===== src/rtl/pwm_breath_ctrl.sv =====
// Breathing-LED duty sequencer: ramps the PWM duty up, holds, ramps down, holds, then finishes.
// Build option BREATH_AUTO_REPEAT_EN: after HOLD_LO, restart the ramp instead of returning to IDLE.
module pwm_breath_ctrl #(
  parameter int unsigned STEP_TICKS = 4,
  parameter int unsigned DUTY_STEP  = 8,
  parameter int unsigned HOLD_TICKS = 64,
  parameter int unsigned DUTY_MAX   = 255
) (
  input  logic       clk,
  input  logic       rst,
  input  logic       start_i,
  input  logic       stop_i,
  input  logic       period_tick_i,
  output logic [7:0] duty_o,
  output logic       busy_o,
  output logic [2:0] phase_o,
  output logic       done_o
);

  // state       | meaning
  // S_IDLE      | waiting for start, duty held at 0
  // S_RAMP_UP   | duty rises by DUTY_STEP every STEP_TICKS ticks, saturating at DUTY_MAX
  // S_HOLD_HI   | duty held at DUTY_MAX for HOLD_TICKS ticks
  // S_RAMP_DOWN | duty falls by DUTY_STEP every STEP_TICKS ticks, saturating at 0
  // S_HOLD_LO   | duty held at 0 for HOLD_TICKS ticks, then done
  typedef enum logic [2:0] {
    S_IDLE      = 3'd0,
    S_RAMP_UP   = 3'd1,
    S_HOLD_HI   = 3'd2,
    S_RAMP_DOWN = 3'd3,
    S_HOLD_LO   = 3'd4
  } state_t;

  localparam logic [7:0]  STEP_LAST  = 8'(STEP_TICKS - 1);
  localparam logic [15:0] HOLD_LAST  = 16'(HOLD_TICKS - 1);
  localparam logic [8:0]  DUTY_STEP9 = 9'(DUTY_STEP);
  localparam logic [8:0]  DUTY_MAX9  = 9'(DUTY_MAX);
  localparam logic [7:0]  DUTY_STEP8 = 8'(DUTY_STEP);
  localparam logic [7:0]  DUTY_MAX8  = 8'(DUTY_MAX);

  state_t      state_q, state_d;
  logic [7:0]  duty_q, duty_d;
  logic [7:0]  step_cnt_q, step_cnt_d;
  logic [15:0] hold_cnt_q, hold_cnt_d;
  logic        busy_q, busy_d;
  logic        done_q, done_d;

  logic [8:0]  up_sum;
  logic [7:0]  up_duty;
  logic [7:0]  down_duty;
  logic        step_hit;
  logic        hold_hit;

  // 9-bit sum so a step past 255 saturates instead of wrapping
  always_comb begin
    up_sum    = {1'b0, duty_q} + DUTY_STEP9;
    up_duty   = (up_sum >= DUTY_MAX9) ? DUTY_MAX8 : up_sum[7:0];
    down_duty = (duty_q <= DUTY_STEP8) ? 8'd0 : (duty_q - DUTY_STEP8);
    step_hit  = period_tick_i && (step_cnt_q == STEP_LAST);
    hold_hit  = period_tick_i && (hold_cnt_q == HOLD_LAST);
  end

  always_comb begin
    state_d    = state_q;
    duty_d     = duty_q;
    step_cnt_d = step_cnt_q;
    hold_cnt_d = hold_cnt_q;
    done_d     = 1'b0;

    if (stop_i) begin
      state_d    = S_IDLE;
      duty_d     = 8'd0;
      step_cnt_d = 8'd0;
      hold_cnt_d = 16'd0;
    end else begin
      case (state_q)
        S_IDLE: begin
          if (start_i) begin
            state_d    = S_RAMP_UP;
            duty_d     = 8'd0;
            step_cnt_d = 8'd0;
            hold_cnt_d = 16'd0;
          end
        end

        S_RAMP_UP: begin
          if (step_hit) begin
            step_cnt_d = 8'd0;
            duty_d     = up_duty;
            if (up_duty == DUTY_MAX8) begin
              state_d    = S_HOLD_HI;
              hold_cnt_d = 16'd0;
            end
          end else if (period_tick_i) begin
            step_cnt_d = step_cnt_q + 8'd1;
          end
        end

        S_HOLD_HI: begin
          if (hold_hit) begin
            state_d    = S_RAMP_DOWN;
            step_cnt_d = 8'd0;
            hold_cnt_d = 16'd0;
          end else if (period_tick_i) begin
            hold_cnt_d = hold_cnt_q + 16'd1;
          end
        end

        S_RAMP_DOWN: begin
          if (step_hit) begin
            step_cnt_d = 8'd0;
            duty_d     = down_duty;
            if (down_duty == 8'd0) begin
              state_d    = S_HOLD_LO;
              hold_cnt_d = 16'd0;
            end
          end else if (period_tick_i) begin
            step_cnt_d = step_cnt_q + 8'd1;
          end
        end

        S_HOLD_LO: begin
          if (hold_hit) begin
            done_d     = 1'b1;
            duty_d     = 8'd0;
            step_cnt_d = 8'd0;
            hold_cnt_d = 16'd0;
`ifdef BREATH_AUTO_REPEAT_EN
            state_d    = S_RAMP_UP;
`else
            state_d    = S_IDLE;
`endif
          end else if (period_tick_i) begin
            hold_cnt_d = hold_cnt_q + 16'd1;
          end
        end

        default: begin
          state_d    = S_IDLE;
          duty_d     = 8'd0;
          step_cnt_d = 8'd0;
          hold_cnt_d = 16'd0;
        end
      endcase
    end

    busy_d = (state_d != S_IDLE);
  end

  always_ff @(posedge clk or posedge rst) begin
    if (rst) begin
      state_q    <= S_IDLE;
      duty_q     <= 8'd0;
      step_cnt_q <= 8'd0;
      hold_cnt_q <= 16'd0;
      busy_q     <= 1'b0;
      done_q     <= 1'b0;
    end else begin
      state_q    <= state_d;
      duty_q     <= duty_d;
      step_cnt_q <= step_cnt_d;
      hold_cnt_q <= hold_cnt_d;
      busy_q     <= busy_d;
      done_q     <= done_d;
    end
  end

  assign duty_o  = duty_q;
  assign busy_o  = busy_q;
  assign phase_o = state_q;
  assign done_o  = done_q;

endmodule


===== config.mk =====
export PLATFORM = ihp-sg13g2
export DESIGN_NAME = pwm_breath_ctrl
export DESIGN_NICKNAME = d
export VERILOG_FILES = /design/src/rtl/pwm_breath_ctrl.sv
export SDC_FILE = /design/constraint.sdc
export NUM_CORES = 1
export LEC_CHECK = 0
export BUFFER_PORTS_ARGS = -buffer_cell sg13g2_buf_2
export CAP_MARGIN = 0
export CORE_MARGIN = 25
export CORE_UTILIZATION = 55
export CTS_CLUSTER_DIAMETER = 80
export DETAILED_ROUTE_END_ITERATION = 10
export GPL_TIMING_DRIVEN = 0
export PLACE_DENSITY = 0.78
export SYNTH_ARGS = -nofsm -noshare
export SYNTH_HDL_FRONTEND = slang
export SYNTH_SLANG_ARGS = --single-unit

===== constraint.sdc =====
create_clock -name clk -period 1.23 [get_ports clk]
set_input_delay 0.246 -clock clk [delete_from_list [all_inputs] [get_ports clk]]
set_output_delay 0.246 -clock clk [all_outputs]
set_load 0.005 [all_outputs]

===== ihp-sg13g2_excerpts/config.mk =====
# From ihp-sg13g2/config.mk (excerpt)
# The design's config.mk overrides what is set with ?=.
export DONT_USE_CELLS += \
sg13g2_lgcp_1 \
sg13g2_sighold \
sg13g2_slgcp_1 \
sg13g2_dfrbp_2
export CORE_MARGIN ?= 17.5
export PLACE_DENSITY ?= 0.65
export MIN_ROUTING_LAYER    ?= Metal2
export MAX_ROUTING_LAYER    ?= Metal5

===== ihp-sg13g2_excerpts/tech.lef =====
# From ihp-sg13g2/lef/sg13g2_tech.lef (excerpt)
LAYER Metal2
  TYPE ROUTING ;
  DIRECTION VERTICAL ;
  PITCH 0.48 ;
  WIDTH 0.20 ;
END Metal2
LAYER Metal3
  TYPE ROUTING ;
  DIRECTION HORIZONTAL ;
  PITCH 0.42 ;
  WIDTH 0.20 ;
END Metal3
LAYER Metal4
  TYPE ROUTING ;
  DIRECTION VERTICAL ;
  PITCH 0.48 ;
  WIDTH 0.20 ;
END Metal4
LAYER Metal5
  TYPE ROUTING ;
  DIRECTION HORIZONTAL ;
  PITCH 0.42 ;
  WIDTH 0.20 ;
END Metal5
# From ihp-sg13g2/lef/sg13g2_stdcell.lef (excerpt)
SITE CoreSite
  CLASS CORE ;
  SIZE 0.48 BY 3.78 ;
END CoreSite

===== ihp-sg13g2_excerpts/setRC.tcl =====
# From ihp-sg13g2/setRC.tcl (excerpt)
# kohm/um and pF/um, for estimates until the routed wires are extracted.
set_layer_rc -layer Metal2 -resistance 2.53519E-03 -capacitance 1.69121E-04
set_layer_rc -layer Metal3 -resistance 1.54329E-03 -capacitance 1.82832E-04
set_layer_rc -layer Metal4 -resistance 6.31424E-04 -capacitance 1.66454E-04
set_layer_rc -layer Metal5 -resistance 6.84051E-04 -capacitance 8.57431E-05
set_wire_rc -signal -resistance 2.07259E-03 -capacitance 1.73072E-04
set_wire_rc -clock -resistance 2.48603E-03 -capacitance 1.44812E-04

===== ihp-sg13g2_excerpts/cells.lib =====
/* An excerpt, not the whole library; the values are those that the flow read. It holds, for a
   selection of cell families, the type with the most instances after synthesis (run 1). It also
   covers part of the worst setup path after synthesis (run 1). Delay tables are given for some arcs
   of that path, cut to the rows and columns near its slews and loads. Of an arc's conditions, only
   those that set its delay on the path are kept. Everything else is left out. */
/* ihp-sg13g2/lib/sg13g2_stdcell_typ_1p20V_25C.lib */
library (sg13g2_stdcell_typ_1p20V_25C) {
  delay_model : table_lookup;
  capacitive_load_unit (1,pf);
  leakage_power_unit : "1pW";
  time_unit : "1ns";
  voltage_unit : "1V";
  nom_temperature : 25;
  nom_voltage : 1.2;
  operating_conditions (sg13g2_stdcell_typ_1p20V_25C) {
    process : 1;
    temperature : 25;
    voltage : 1.2;
  }
  lu_table_template (TIMING_DELAY_7x7ds1) {
    variable_1 : input_net_transition;
    variable_2 : total_output_net_capacitance;
  }
  cell (sg13g2_a21o_1) {
    area : 12.7008;
    pin (X) {
      direction : "output";
      function : "((A1*A2)+B1)";
      timing () {
        related_pin : "A2";
        timing_sense : positive_unate;
        timing_type : combinational;
        when : "!B1";
        cell_fall (TIMING_DELAY_7x7ds1) {
          index_1 ("0.0186, 0.0966");
          index_2 ("0.001, 0.0234");
          values ( \
            "0.100553, 0.165033", \
            "0.131804, 0.196942" \
          );
        }
      }
    }
    pin (A1) {
      direction : "input";
      capacitance : 0.00271758;
    }
    pin (A2) {
      direction : "input";
      capacitance : 0.00280734;
    }
    pin (B1) {
      direction : "input";
      capacitance : 0.00263163;
    }
  }
  cell (sg13g2_a21oi_1) {
    area : 9.072;
    cell_leakage_power : 114.477;
    pin (Y) {
      direction : "output";
      function : "!((A1*A2)+B1)";
    }
    pin (A1) {
      direction : "input";
      capacitance : 0.00301392;
    }
    pin (A2) {
      direction : "input";
      capacitance : 0.00304949;
    }
    pin (B1) {
      direction : "input";
      capacitance : 0.00287829;
    }
  }
  cell (sg13g2_buf_2) {
    area : 9.072;
    pin (X) {
      direction : "output";
      function : "A";
      timing () {
        related_pin : "A";
        timing_sense : positive_unate;
        timing_type : combinational;
        cell_rise (TIMING_DELAY_7x7ds1) {
          index_1 ("0.0186, 0.0966");
          index_2 ("0.001, 0.0468");
          values ( \
            "0.0560683, 0.126202", \
            "0.0935084, 0.164723" \
          );
        }
        cell_fall (TIMING_DELAY_7x7ds1) {
          index_1 ("0.0186, 0.0966, 0.174");
          index_2 ("0.001, 0.0468");
          values ( \
            "0.0610477, 0.122568", \
            "0.0973287, 0.160149", \
            "0.121182, 0.185907" \
          );
        }
      }
    }
    pin (A) {
      direction : "input";
      capacitance : 0.00261926;
    }
  }
  cell (sg13g2_dfrbpq_1) {
    area : 48.9888;
    cell_leakage_power : 510.516;
    pin (Q) {
      direction : "output";
      function : "IQ";
      timing () {
        related_pin : "CLK";
        timing_sense : non_unate;
        timing_type : rising_edge;
        cell_rise (TIMING_DELAY_7x7ds1) {
          index_1 ("0.0186, 0.0966");
          index_2 ("0.0234, 0.039, 0.0648");
          values ( \
            "0.221556, 0.264872, 0.336742", \
            "0.259702, 0.303134, 0.374646" \
          );
        }
      }
    }
    pin (CLK) {
      direction : "input";
      capacitance : 0.00276968;
    }
    pin (D) {
      direction : "input";
      capacitance : 0.00141962;
    }
    pin (RESET_B) {
      direction : "input";
      capacitance : 0.00508666;
    }
    ff (IQ,IQN) {
      clear : "RESET_B'";
      clocked_on : "CLK";
      next_state : "D";
    }
  }
  cell (sg13g2_inv_1) {
    area : 5.4432;
    cell_leakage_power : 63.0032;
    pin (Y) {
      direction : "output";
      function : "!(A)";
    }
    pin (A) {
      direction : "input";
      capacitance : 0.00286745;
    }
  }
  cell (sg13g2_nand3b_1) {
    area : 12.7008;
    pin (Y) {
      direction : "output";
      function : "!(!A_N*B*C)";
      timing () {
        related_pin : "B";
        timing_sense : negative_unate;
        timing_type : combinational;
        cell_fall (TIMING_DELAY_7x7ds1) {
          index_1 ("0.0186, 0.0966, 0.174");
          index_2 ("0.001, 0.0234");
          values ( \
            "0.0562315, 0.19242", \
            "0.0810279, 0.225939", \
            "0.0980159, 0.25704" \
          );
        }
      }
    }
    pin (A_N) {
      direction : "input";
      capacitance : 0.00222256;
    }
    pin (B) {
      direction : "input";
      capacitance : 0.00297309;
    }
    pin (C) {
      direction : "input";
      capacitance : 0.00298984;
    }
  }
  cell (sg13g2_nor3_2) {
    area : 16.3296;
    pin (Y) {
      direction : "output";
      function : "!(A+B+C)";
      timing () {
        related_pin : "A";
        timing_sense : negative_unate;
        timing_type : combinational;
        cell_rise (TIMING_DELAY_7x7ds1) {
          index_1 ("0.0186, 0.0966");
          index_2 ("0.001, 0.0468");
          values ( \
            "0.0698204, 0.274513", \
            "0.0948904, 0.301871" \
          );
        }
      }
    }
    pin (A) {
      direction : "input";
      capacitance : 0.00575969;
    }
    pin (B) {
      direction : "input";
      capacitance : 0.0057518;
    }
    pin (C) {
      direction : "input";
      capacitance : 0.00557185;
    }
  }
  cell (sg13g2_o21ai_1) {
    area : 9.072;
    cell_leakage_power : 126.64;
    pin (Y) {
      direction : "output";
      function : "!((A1+A2)*B1)";
    }
    pin (A1) {
      direction : "input";
      capacitance : 0.00337155;
    }
    pin (A2) {
      direction : "input";
      capacitance : 0.0033406;
    }
    pin (B1) {
      direction : "input";
      capacitance : 0.00320963;
    }
  }
  cell (sg13g2_or4_1) {
    area : 14.5152;
    pin (X) {
      direction : "output";
      function : "(A+B+C+D)";
      timing () {
        related_pin : "A";
        timing_sense : positive_unate;
        timing_type : combinational;
        cell_fall (TIMING_DELAY_7x7ds1) {
          index_1 ("0.0186, 0.0966");
          index_2 ("0.001, 0.0234");
          values ( \
            "0.186325, 0.273292", \
            "0.21251, 0.299456" \
          );
        }
      }
    }
    pin (A) {
      direction : "input";
      capacitance : 0.00258785;
    }
    pin (B) {
      direction : "input";
      capacitance : 0.00249715;
    }
    pin (C) {
      direction : "input";
      capacitance : 0.00246439;
    }
    pin (D) {
      direction : "input";
      capacitance : 0.00238229;
    }
  }
}

=== Word level (Yosys, flattened, before mapping) ===
Cells that the tools add are included.

* Muxes and demuxes: 33
* Equal/unequal tests: 17
* $lt $le $gt $ge: 2
* Reduce and logical (&&, ||, !) cells: 10
* Add/sub/neg operators: 4

{| class="wikitable"
|+ Operators by type and width
! operator !! number
|-
| 2-to-1 mux 16 bit || 8
|-
| 2-to-1 mux 8 bit || 10
|-
| one-hot mux 16 bit (4 select lines) || 1
|-
| one-hot mux 8 bit (5 select lines) || 1
|-
| 2-to-1 mux 3 bit || 8
|-
| one-hot mux 8 bit (3 select lines) || 1
|-
| != test 3 bit (second input constant) || 6
|-
| adder 16 x 1 -> 16 bit (second input constant) || 1
|-
| == test 16 x 6 -> 1 bit (second input constant) || 1
|-
| one-hot mux 3 bit (5 select lines) || 1
|-
| adder 8 x 4 -> 9 bit (second input constant) || 1
|-
| greater-or-equal comparator 9 x 8 -> 1 bit (second input constant) || 1
|-
| adder 8 x 1 -> 8 bit (second input constant) || 1
|-
| == test 8 x 2 -> 1 bit (second input constant) || 1
|-
| == test 8 bit (second input constant) || 1
|-
| <= comparator 8 x 4 -> 1 bit (second input constant) || 1
|-
| zero test 8 bit || 1
|-
| != test 4 x 1 -> 1 bit (second input constant) || 2
|-
| subtractor 8 x 4 -> 8 bit (second input constant) || 1
|-
| == test 3 x 2 -> 1 bit (second input constant) || 2
|-
| AND reduction 6 bit || 1
|-
| AND reduction 5 bit || 1
|-
| OR reduction 2 bit || 2
|-
| == test 3 x 1 -> 1 bit (second input constant) || 1
|-
| 8 further kinds || 11
|}

* Output and inout port bits: 13
* Bits in registers: 37

=== Logic depth before layout (Yosys ltp) ===
Gate-level depths: netlist (run 1).

* Depth after elaboration: 9
* Gate-level depth with buffers: 8
* Mapped depth without buffers: 5

=== Worst setup path before layout (run 1) ===
No wires, ideal clock.

* Path type: register -> register
* Start: register step_cnt_q[0]
* End: register hold_cnt_q[7]
* Required time: 1.105 ns
* Buffers on the path: 2
* Stages on the path, launching flop included: 8
* Setup time: 0.125 ns
* Arrival time: 1.143 ns
* Path slack: -0.038 ns
* Path through: dfrbpq_1 > nand3b_1 > or4_1 > a21o_1 > buf_2 > nor3_2 > buf_2 > a21oi_1

* Word-level cells in the longest chain between the ends: 4

{| class="wikitable"
|+ RTL lines
! item !! line !! RTL
|-
| start, declared || 43 || <nowiki>logic [7:0] step_cnt_q, step_cnt_d;</nowiki>
|-
| start signal, assigned || 161 || <nowiki>step_cnt_q <= step_cnt_d;</nowiki>
|-
| == test 8 x 2 -> 1 bit * || 59 || <nowiki>step_hit = period_tick_i && (step_cnt_q == STEP_LAST);</nowiki>
|-
| logical AND 1 bit * || 59 ||
|-
| != test 3 bit (no line) || -- ||
|-
| AND reduction 6 bit (no line) * || -- ||
|-
| end signal, assigned || 162 || <nowiki>hold_cnt_q <= hold_cnt_d;</nowiki>
|-
| end, declared || 44 || <nowiki>logic [15:0] hold_cnt_q, hold_cnt_d;</nowiki>
|}

Mark *: on every way between the ends. The rest lies on a longest branch, timed or not.
A chain may end at the register's enable or synchronous reset.

=== Final worst setup path (run 1) ===
* Start: register step_cnt_q[2]
* End: register hold_cnt_q[13]

The elaborated chain is that of the path after synthesis.

=== Use of the excerpt's cells after synthesis (run 1) ===
{| class="wikitable"
|+ Cells by type
! library cell !! number !! area (µm²)
|-
| dfrbpq_1 || 37 || 1812.6
|-
| inv_1 || 31 || 168.7
|-
| a21oi_1 || 28 || 254.0
|-
| o21ai_1 || 24 || 217.7
|-
| a21o_1 || 10 || 127.0
|-
| buf_2 || 3 || 27.2
|-
| or4_1 || 2 || 29.0
|-
| nand3b_1 || 2 || 25.4
|-
| nor3_2 || 1 || 16.3
|-
| other types (24) || 176 || 1725.2
|-
| all cells || 314 || 4403.2
|}

=== Cell delays on the worst setup path before layout (run 1) ===
No wires, ideal clock.

* Path type: register -> register
* Clock arrival at the launching flip-flop: 0.0000 ns

{| class="wikitable"
|+ Arcs
! library cell !! pins !! transitions !! slew at the input (ns) !! output load (pF) !! arc delay (ns)
|-
| dfrbpq_1 || CLK to Q || rise to rise || 0.0000 || 0.0252 || 0.2173
|-
| nand3b_1 || B to Y || rise to fall || 0.1102 || 0.0056 || 0.1142
|-
| or4_1 || A to X || fall to fall || 0.0818 || 0.0147 || 0.2607
|-
| a21o_1 || A2 to X || fall to fall || 0.0794 || 0.0026 || 0.1295
|-
| buf_2 || A to X || fall to fall || 0.0268 || 0.0331 || 0.1080
|-
| nor3_2 || A to Y || fall to rise || 0.0622 || 0.0062 || 0.1072
|-
| buf_2 || A to X || rise to rise || 0.0944 || 0.0328 || 0.1420
|-
| a21oi_1 || A1 to Y || rise to fall || 0.0783 || 0.0014 || 0.0638
|}

* Arrival time: 1.1427 ns
* Required time: 1.1049 ns
* Path slack: -0.0378 ns

==> key figures, run 1 <==
Run status
  • Outcome: finished with violations
  • Failing checks: negative setup slack

Timing
  • Min Tclk post-route: 1.38 ns
  • Worst-margin pin slew: ~0.27 ns
  • Pins over their fanout limit: 0
  • Final setup fails: 29
  • FMAX: between 0.7 and 0.8 GHz
  • Final worst-path cycle share: 112%
  • Worst slew margin: about nine tenths
  • Worst setup margin: -0.147 ns
  • RSZ-0062 raised after global routing: yes
  • Hold Vio Cnt, Final: 0
  • Clk_skew: between 0.007 and 0.008 ns
  • Fin. max-slew vios: 0

Drt
  • DR pass1 iterations: 4
  • Total number of vias: approximately 2.8k
  • DRT antenna net count: 0
  • Vias per cell: 6.98
  • First DRT Iteration DRCs: approximately 320
  • DRC: 0
  • WL final: approximately 10 mm
  • DR WL/cell: 25.7 um

Synthesis
  • Post-synthesis compound-gate area fraction: between 10% and 20%
  • Top cell type's share of synthesized area: slightly above 40%
  • Count of different cell masters after synthesis: 33
  • Synth area leaders: dfrbpq_1 (41%), a21oi_1 (5.8%), o21ai_1 (4.9%)
  • Post-synthesis simple-gate area fraction: 32.9%
  • Seq/Total Area, Yosys: about two fifths
  • Mapped Nets: 319
  • Most used flip-flop cell after synthesis: dfrbpq_1
  • Main combinational cell family by area after synthesis: simple AND/OR/NAND/NOR gates
  • Synth cell count leaders: dfrbpq_1 (37), inv_1 (31), a21oi_1 (28)
  • Top-count cell post-synth: dfrbpq_1
  • Leading area contributor after synthesis: dfrbpq_1
  • FF+latch count, synth: 37
  • XOR/XNOR share of the synthesized area: 0.659%
  • Mux contribution to synthesized area: under 10%
  • Synth Area per Inst: approximately 14 um2
  • Cell count after synthesis: 314
  • Cell Area, Synth: about 0.0044 mm2
  • Synth warn: 1

Worst setup path
  • Crit path launch type: flop
  • Crit Reg-Reg Endpoint: hold_cnt_q[13]$_DFFE_PP0P_
  • CP max FO: 4
  • Req. time, crit path: ~1.3 ns
  • Worst r2r src: step_cnt_q[2]$_DFFE_PP0P_
  • WP data arrival: 1.48 ns
  • R2R Setup Slk: -0.15 ns
  • R2r worst-path depth: 9
  • Kind of critical path: reg -> reg
  • Critical path capture point type: flop

Clock tree
  • # hold bufs at CTS: 0
  • Clock root buffer: buf_4
  • Total clock sinks: 37
  • CTS tree: done
  • Clock H-tree levels: 3
  • Worst skew pair latency: roughly 0.22 ns
  • Max Buffers Root-to-Sink: 2
  • Clock Pin Slew Worst Setup and Hold Paths: 0.04 ns
  • Number of CTS-inserted buffers: 9

Worst hold path
  • WHS Endpoint: duty_o[4]$_DFFE_PP0P_
  • HP Start: stop_i
  • Hold path cells: 3
  • HP Class: in -> reg

Pwr
  • Leak Pwr: between 0.15 and 0.2 uW
  • VDD IR-drop max: around 4.5 mV
  • Total power: 2520 uW
  • Pwr Density: around 450 mW/mm2

Placement
  • DP Cell Count: about 350
  • Placed cell area: 0.00469 mm2
  • Pre-CTS WS: -0.605 ns
  • IO buf count: 16
  • Global placer's final weighted congestion: around 0.49
  • DP HPWL: 6.84 mm

Cells and area
  • Diode count: 0
  • Fill cells: 349
  • Layout area overhead: 26.9%
  • # nets final: approximately 410
  • Final std cells w/o fill: between 400 and 500
  • Core Util, Final: between 70 and 80%
  • Design Area, Final: 0.00559 mm2
  • Layout cell share with drive strength beyond 1: 25.1%

Flow run
  • Max_cap viols: 0

Floorplanning
  • Die Footprint: 0.0195 mm2
  • Well Taps: 0
  • Die X: about 140 um
  • Io pins: 18
  • Core Box Area: 0.00772 mm2
  • Starting Density: a little under three fifths
  • Die height: about 140 um
  • Rows: 23

Global routing
  • Metal2 usage: between 10% and 20%
  • Global route hottest layer: Metal2
  • First-pass GRT wire length: roughly 16 mm
  • Total GRT Usage: between 6 and 7%
  • Largest net degree at the start of global routing: 9
  • Metal3 usage: 10.2%
  • Initial antenna violation count: 0
  • Vias in the first global route: 2607
  • GR Overflow Total: 0
  • Grt Metal4 use: less than 1%
## report_power, final
group          switching (uW)  internal, uW
combinational             144           130
sequential               14.7          1660
clock                     295           276
total                     454          2070
## cells by family (layout without fill, tap and decap cells)
kind of cell	count (synthesis)	count (layout)
flops	37	37
simple gates	152	152
xor+xnor	2	2
mux	4	4
buf+inv	43	136
compound gates	76	76
## worst max-delay path: stages, from the launching register on
cell      delay, ns
dfrbpq_2       0.19
nand3b_1       0.14
or4_1          0.25
a21o_1         0.15
buf_8          0.09
buf_16         0.07
buf_2          0.08
buf_16         0.08
nor4_2         0.12
o21ai_1        0.08
## sequential cells by signal, indices dropped and copies added (netlist names)
register    cells
hold_cnt_q     16
duty_o          8
step_cnt_q      8
phase_o         3
busy_o          1
done_o          1
## repair_timing
item                                    CTS  global route
endpoints found under the setup margin   34            35
pin swaps                                19            30
endpoints found under the hold margin     0             0
resized for setup                        44            36
setup buffers                            32            21
## placed cells by master, fill, tap and decap left out, types with 14 or more instances in the layout
cell type,synthesis,final
buf_1,8,51
inv_1,31,34
buf_2,3,30
a21oi_1,28,24
o21ai_1,24,24
nor2_1,22,20
dfrbpq_1,37,19
nand3_1,18,18
dfrbpq_2,0,18
nand4_1,17,17
buf_4,1,14
nand2_1,19,14
## metrics by stage
stage | TNS [ns] | hold WS (ns)
after global placement | -12.57 | 0.308
after global routing | -4.28 | 0.250
final | -2.89 | 0.272
after floorplan | -0.0153 | 0.289
after detailed placement | -10.11 | 0.316
after CTS | -0.491 | 0.260
## worst max-delay path by stage
stage                         startpoint                          to  slack, ns
6_report       step_cnt_q[2]$_DFFE_PP0P_  hold_cnt_q[13]$_DFFE_PP0P_      -0.15
5_1_grt        step_cnt_q[2]$_DFFE_PP0P_   hold_cnt_q[1]$_DFFE_PP0P_      -0.20
4_1_cts        step_cnt_q[2]$_DFFE_PP0P_   hold_cnt_q[3]$_DFFE_PP0P_      -0.05
3_5_place_dp                      stop_i   hold_cnt_q[3]$_DFFE_PP0P_      -0.61
3_3_place_gp                      stop_i   hold_cnt_q[3]$_DFFE_PP0P_      -0.33
2_1_floorplan              period_tick_i  hold_cnt_q[15]$_DFFE_PP0P_     -0.008
## metal layers
layer	wire length [um]	vias to the layer above
Metal1	-	1351
Metal2	5060	1312
Metal3	4450	166
Metal4	859	11
Metal5	105	-
## cell type report
cell class / count / area (um2) / share of cell area [%]
Multi-Input combinational cell: 234 / 2510 / 44.8
Sequential cell: 37 / 1850 / 33.0
Timing Repair Buffer: 83 / 826 / 14.8
Inverter: 31 / 169 / 3.02
Clock buffer: 9 / 131 / 2.34
Buffer: 10 / 98.0 / 1.75
Clock inverter: 3 / 16.3 / 0.292
No activity file was read; power rests on OpenSTA's default activity.
==> run 2: changes to the inputs <==
- ABC_AREA: default -> 1
- CORE_UTILIZATION: 55 -> 54
- PLACE_DENSITY: 0.78 -> 0.77
==> run 2 against run 1 <==
The flow still finishes with violations (negative setup slack). Core utilization increased by 3.2 points. Register-to-register slack got worse by 0.06 ns. Sequential cell count unchanged. Combinational power increased by 23%. Synthesized cell count decreased by 2.5%. Hold slack got worse by 0.014 ns. Die area decreased by 3.8%. Sequential share of layout area increased by 1.1 points. Critical path depth increased by 2. First-iteration DRC count decreased by 34%. Maximum frequency decreased by 4.4%. Largest cell class unchanged.
==> key figures, run 2 <==
Timing
  • RSZ-0062 raised after global routing: yes
  • Pins over their fanout limit: 0
  • Final worst-path cycle share: 117%
  • Worst setup margin: -0.211 ns
  • Min Tclk post-route: roughly 1.4 ns
  • Setup TNS: -3.32 ns
  • Fin. max-slew vios: 0
  • FMAX: slightly below 0.7 GHz
  • Hold Vio Cnt, Final: 0
  • Clk_skew: between 0.008 and 0.009 ns
  • Worst slew margin: 90.3%
  • Worst-margin pin slew: 0.244 ns
  • Final setup fails: 31

Placement
  • Pre-CTS WS: -0.458 ns
  • Placed cell area: 0.00429 mm2
  • DP HPWL: ~5.3 mm
  • IO buf count: 17
  • DP Cell Count: between 300 and 400
  • Global placer's final weighted congestion: between 0.4 and 0.5

Floorplanning
  • Core Box Area: roughly 0.007 mm2
  • Well Taps: 0
  • Rows: 22
  • Die X: 137 um
  • Io pins: 18
  • Die height: roughly 140 um
  • Die Footprint: between 0.015 and 0.02 mm2
  • Starting Density: a little under three fifths

Global routing
  • Initial antenna violation count: 0
  • Total GRT Usage: under 10%
  • First-pass GRT wire length: between 10 and 15 mm
  • GR Overflow Total: 0
  • Vias in the first global route: 2406
  • Largest net degree at the start of global routing: 9

Synthesis
  • FF+latch count, synth: 37
  • Seq/Total Area, Yosys: approximately 45%
  • Cell count after synthesis: 306
  • Main combinational cell family by area after synthesis: simple AND/OR/NAND/NOR gates
  • Cell Area, Synth: 0.00407 mm2
  • Synth warn: 1
  • Synth cell count leaders: nand2_1 (68), inv_1 (44), dfrbpq_1 (37)
  • Top-count cell post-synth: nand2_1
  • Synth Area per Inst: 13.3 um2
  • Leading area contributor after synthesis: dfrbpq_1
  • Top cell type's share of synthesized area: roughly 45%
  • Most used flip-flop cell after synthesis: dfrbpq_1
  • Count of different cell masters after synthesis: 26
  • Mapped Nets: 311
  • Synth area leaders: dfrbpq_1 (45%), nand2_1 (12%), inv_1 (5.9%)
  • Post-synthesis simple-gate area fraction: about a third
  • Post-synthesis compound-gate area fraction: 10.8%
  • Mux contribution to synthesized area: 0%
  • XOR/XNOR share of the synthesized area: around 2.1%

Cells and area
  • # nets final: 431
  • Max FFs per register: 16
  • Layout cell share with drive strength beyond 1: between 30% and 40%
  • Design Area, Final: about 0.0054 mm2
  • Commonest non-fill, non-tap cell in the layout: buf_1
  • Diode count: 0
  • Most flops, register: hold_cnt_q
  • Layout area overhead: 32.9%
  • Final std cells w/o fill: 427
  • Fill cells: around 310
  • Commonest cells after routing, fill and taps aside: buf_1 (77), nand2_1 (46), inv_1 (42)

Drt
  • Total number of vias: about 2.5k
  • DRC: 0
  • Vias per cell: between 5 and 6
  • DR pass1 iterations: 4
  • First DRT Iteration DRCs: 209
  • DRT antenna net count: 0
  • WL final: 9.26 mm
  • DR WL/cell: about 22 um

Worst setup path
  • Req. time, crit path: 1.34 ns
  • WP data arrival: roughly 1.6 ns
  • CP max FO: 4
  • Critical path capture point type: flop
  • Kind of critical path: reg -> reg
  • Crit path launch type: flop

Clock tree
  • Clock Pin Slew Worst Setup and Hold Paths: approximately 0.050 ns
  • Clock H-tree levels: 3
  • Number of CTS-inserted buffers: 9
  • Max Buffers Root-to-Sink: 2
  • Total clock sinks: 37
  • Worst skew pair latency: ~0.23 ns
  • # hold bufs at CTS: 0
  • Clock root buffer: buf_4
  • CTS tree: done

Pwr
  • Sequential Power Share: between 60% and 70%
  • Leak Pwr: 0.147 uW
  • Psw: around 500 uW
  • Clock power frac: between 20% and 30%
  • Sw frac: 19.0%
  • VDD IR-drop max: 5.19 mV
  • Total power: 2620 uW
  • Pwr Density: between 400 and 500 mW/mm2
  • Logic gate share of total power: 12.8%
  • Int Power: approximately 2100 uW

Run status
  • Outcome: finished with violations
  • Failing checks: negative setup slack

Worst hold path
  • HP Class: in -> reg

Flow run
  • Max_cap viols: 0
==> run 2: changes by cell type after synthesis, sizes merged, moves of 6 or more <==
cell	delta
nor3	-7
and2	-6
nand2	+58
buf	-10
inv	+20
o21ai	-10
nand4	-12
nor4	-15
a21o	-10
==> run 2: timing repair <==
action,CTS,global route
pin swaps,19,16
setup buffers,72,23
setup endpoints to repair,31,35
resized for setup,48,43
==> run 2: final timing paths <==
path                                            from  cells past startpoint                          to  slack, ns
min reg2reg                step_cnt_q[1]$_DFFE_PP0P_                      2   step_cnt_q[1]$_DFFE_PP0P_       0.31
max                        hold_cnt_q[0]$_DFFE_PP0P_                     11  hold_cnt_q[15]$_DFFE_PP0P_      -0.21
min in group asynchronous                        rst                      3  hold_cnt_q[13]$_DFFE_PP0P_       0.34
max in group asynchronous                        rst                      5       duty_o[1]$_DFFE_PP0P_       0.30
min                                           stop_i                      3        phase_o[1]$_DFF_PP0_       0.26
max reg2reg                hold_cnt_q[0]$_DFFE_PP0P_                     11  hold_cnt_q[15]$_DFFE_PP0P_      -0.21
==> run 2: layout make-up <==
| cell class | count | area, um2 | area share (%) |
|---|---|---|---|
| clock buffer | 9 | 131 | 2.42 |
| multi-input combinational | 216 | 2080 | 38.6 |
| clock inverter | 3 | 16.3 | 0.302 |
| timing repair buffer | 111 | 1020 | 18.9 |
| sequential | 37 | 1840 | 34.1 |
| inverter | 51 | 307 | 5.67 |
==> run 2: kinds of logic (layout without fill, tap and decap cells) <==
| logic type | after synthesis | after routing |
|---|---|---|
| compound gates | 46 | 46 |
| flops | 37 | 37 |
| simple gates | 164 | 164 |
| buf+inv | 53 | 174 |
| xor+xnor | 6 | 6 |
==> run 2: power groups by stage <==
stage | clock, uW | sequential, uW | combinational [uW]
after detailed placement | 0 | 1720 | 210
final | 577 | 1710 | 336
after global routing | 630 | 1710 | 366
after CTS | 580 | 1700 | 263
after global placement | 0 | 1720 | 199
after floorplan | 0 | 1710 | 153
==> run 2: critical path, cell delays in order, from the launching register on <==
cell and delay, ns:
dfrbpq_2 0.20, nand2_2 0.06, nor2_2 0.11, buf_1 0.09
nand4_1 0.20, nor2_2 0.15, nand2_2 0.11, nor2b_2 0.08
nand3_1 0.13, nand2_1 0.06, nand2_1 0.07, nor2b_2 0.05
==> run 2: metrics by stage <==
stage / hold slack [ns] / utilization (%)
after CTS: 0.258 / 71.4
after floorplan: 0.268 / -
after detailed placement: 0.293 / 60.1
after global placement: 0.284 / 59.1
after global routing: 0.248 / 75.6
final: 0.258 / 75.6
==> run 2: routing by layer <==
layer   wire length [um]  share of wire, %  up-vias  GRT usage, %
Metal1                 -                 -     1254             -
Metal2              4800                52     1137          17.8
Metal3              3790                41      144          10.0
Metal4               657               7.1        2         0.303
Metal5                10              0.11        -             0
==> run 3: changes to the inputs <==
- PLACE_DENSITY: 0.77 -> 0.84
==> run 3 against run 2 <==
Largest cell class unchanged. Hold slack improved by 0.0076 ns. Cell count fell by 4.2%. Critical path depth fell by 3. Clock power fell by 3%. Highest routed layer is now Metal4. Register-to-register slack improved by 0.10 ns. Critical path type unchanged. The flow still finishes with violations (negative setup slack).
==> key figures, run 3 (synthesized netlist as in run 2, its figures left out) <==
Placement
  • Global placer's final weighted congestion: 0.466
  • IO buf count: 17
  • DP Cell Count: 333
  • DP HPWL: 5.36 mm

Clock tree
  • Clock root buffer: buf_4
  • Total clock sinks: 37
  • Max Buffers Root-to-Sink: 2
  • Worst skew pair latency: roughly 0.23 ns
  • # hold bufs at CTS: 0
  • Clock H-tree levels: 3
  • CTS tree: done
  • Clock Pin Slew Worst Setup and Hold Paths: 0.04 ns
  • Number of CTS-inserted buffers: 9

Drt
  • DR pass1 iterations: 4
  • WL final: just under 9 mm
  • DRT antenna net count: 0
  • Metal4 wire len: about 700 um
  • DRC: 0
  • DR WL/cell: ~22 um
  • Vias per cell: slightly below 6
  • Metal3 routed wirelength: around 3.5 mm
  • Total number of vias: 2403
  • WL Metal2: 4.67 mm
  • First DRT Iteration DRCs: between 150 and 200

Cells and area
  • Diode count: 0
  • Commonest non-fill, non-tap cell in the layout: buf_1
  • Fill cells: between 300 and 400
  • Core Util, Final: between 70 and 80%
  • Layout area overhead: 28.6%
  • Max FFs per register: 16
  • Most flops, register: hold_cnt_q
  • # nets final: ~410
  • Commonest cells after routing, fill and taps aside: buf_1 (61), nand2_1 (51), inv_1 (40)
  • Layout cell share with drive strength beyond 1: 30.1%
  • Final std cells w/o fill: roughly 410

Timing
  • Worst slew margin: between 80% and 90%
  • Min Tclk post-route: roughly 1.3 ns
  • Pins over their fanout limit: 0
  • Final setup fails: 25
  • RSZ-0062 raised after global routing: yes
  • Hold Vio Cnt, Final: 0
  • Clk_skew: approximately 0.0038 ns
  • Worst setup margin: -0.106 ns
  • Hold WS: ~0.27 ns
  • Final worst-path cycle share: 109%
  • Worst-margin pin slew: 0.300 ns
  • Fin. max-slew vios: 0
  • FMAX: 0.748 GHz

Floorplanning
  • Die height: between 100 and 150 um
  • Starting Density: a little under three fifths
  • Die Footprint: between 0.015 and 0.02 mm2
  • Well Taps: 0
  • Core Box Area: around 0.007 mm2
  • Die X: around 140 um
  • Io pins: 18
  • Rows: 22

Global routing
  • First-pass GRT wire length: between 10 and 15 mm
  • GR Overflow Total: 0
  • Vias in the first global route: approximately 2.3k
  • Initial antenna violation count: 0
  • Largest net degree at the start of global routing: 9
  • Total GRT Usage: 6.41%

Worst setup path
  • Worst r2r src: hold_cnt_q[1]$_DFFE_PP0P_
  • Critical path capture point type: flop
  • Cells along the critical path: nand2_2, nor2_2, nand4_1, buf_1, nor3_2, xnor2_1, nand3_1, o21ai_1
  • Slowest cell on crit path: nand4_1
  • Req. time, crit path: ~1.3 ns
  • Crit path launch: hold_cnt_q[1]$_DFFE_PP0P_
  • Crit path largest cell delay: roughly 0.24 ns
  • Kind of critical path: reg -> reg
  • WP data arrival: 1.43 ns
  • Crit path launch type: flop
  • CP max FO: 3

Worst hold path
  • HP Class: in -> reg
  • HP Start: stop_i

Flow run
  • Max_cap viols: 0

Pwr
  • VDD IR-drop max: roughly 6.2 mV
  • Leak Pwr: roughly 0.15 uW
  • Pwr Density: 496 mW/mm2

Run status
  • Outcome: finished with violations
  • Failing checks: negative setup slack
run 3: cell count changes in the layout (fill, tap and decap cells not counted), sizes merged:
cell  change
buf      -18
run 3: through the flow:
step	instance area [um2]	setup WS (ns)	setup TNS, ns	total power, uW
final	5230	-0.106	-1.35	2590
after global placement	4220	-0.207	-10.09	1910
after detailed placement	4290	-0.461	-7.96	1930
after floorplan	4070	0.0539	0	1870
after global routing	5230	-0.184	-3.79	2680
after CTS	5000	-0.0518	-0.252	2550
run 3: critical path: cells and delay by family, from the launching register on:
kind	cells	cell delay [ns]
compound gates	1	0.06
flops	1	0.20
simple gates	5	0.68
buf+inv	1	0.13
xor+xnor	1	0.13
run 3: final cells by class:
class                   count  area, um2  share of cell area [%]
plain buffers               1       23.6                   0.451
clock buffers               9        131                    2.50
clock inverters             3       16.3                   0.312
inverters                  51        314                    6.00
multi-input cells         216       2060                    39.4
flip-flops and latches     37       1840                    35.2
repair buffers             92        846                    16.2
run 3: path summary, 6_finish.rpt:
kind / end / slack [ns] / cells past startpoint
worst min-delay path: phase_o[0]$_DFF_PP0_ / 0.27 / 4
min in group asynchronous: hold_cnt_q[13]$_DFFE_PP0P_ / 0.45 / 3
worst max-delay path: hold_cnt_q[11]$_DFFE_PP0P_ / -0.11 / 8
worst max register to register: hold_cnt_q[11]$_DFFE_PP0P_ / -0.11 / 8
max in group asynchronous: done_o$_DFF_PP0_ / 0.46 / 4
worst min register to register: step_cnt_q[1]$_DFFE_PP0P_ / 0.30 / 2
run 3: layer usage:
layer   track usage, %  vias up  share of wire, %
Metal3            9.14      119                39
Metal4           0.328        0               7.9
Metal2            17.2     1065                53
Metal1               -     1219                 -
Metal5               0        -                 0
run 3: what timing repair did:
action / CTS / global route
pin swaps: 19 / 27
setup buffers: 51 / 20
gates resized for setup: 50 / 30
setup endpoints to repair: 32 / 33
run 3: power breakdown:
group	internal [uW]	switching, uW	total [uW]
Sequential	1680	22.5	1700
Clock	275	287	562
Combinational	153	176	329
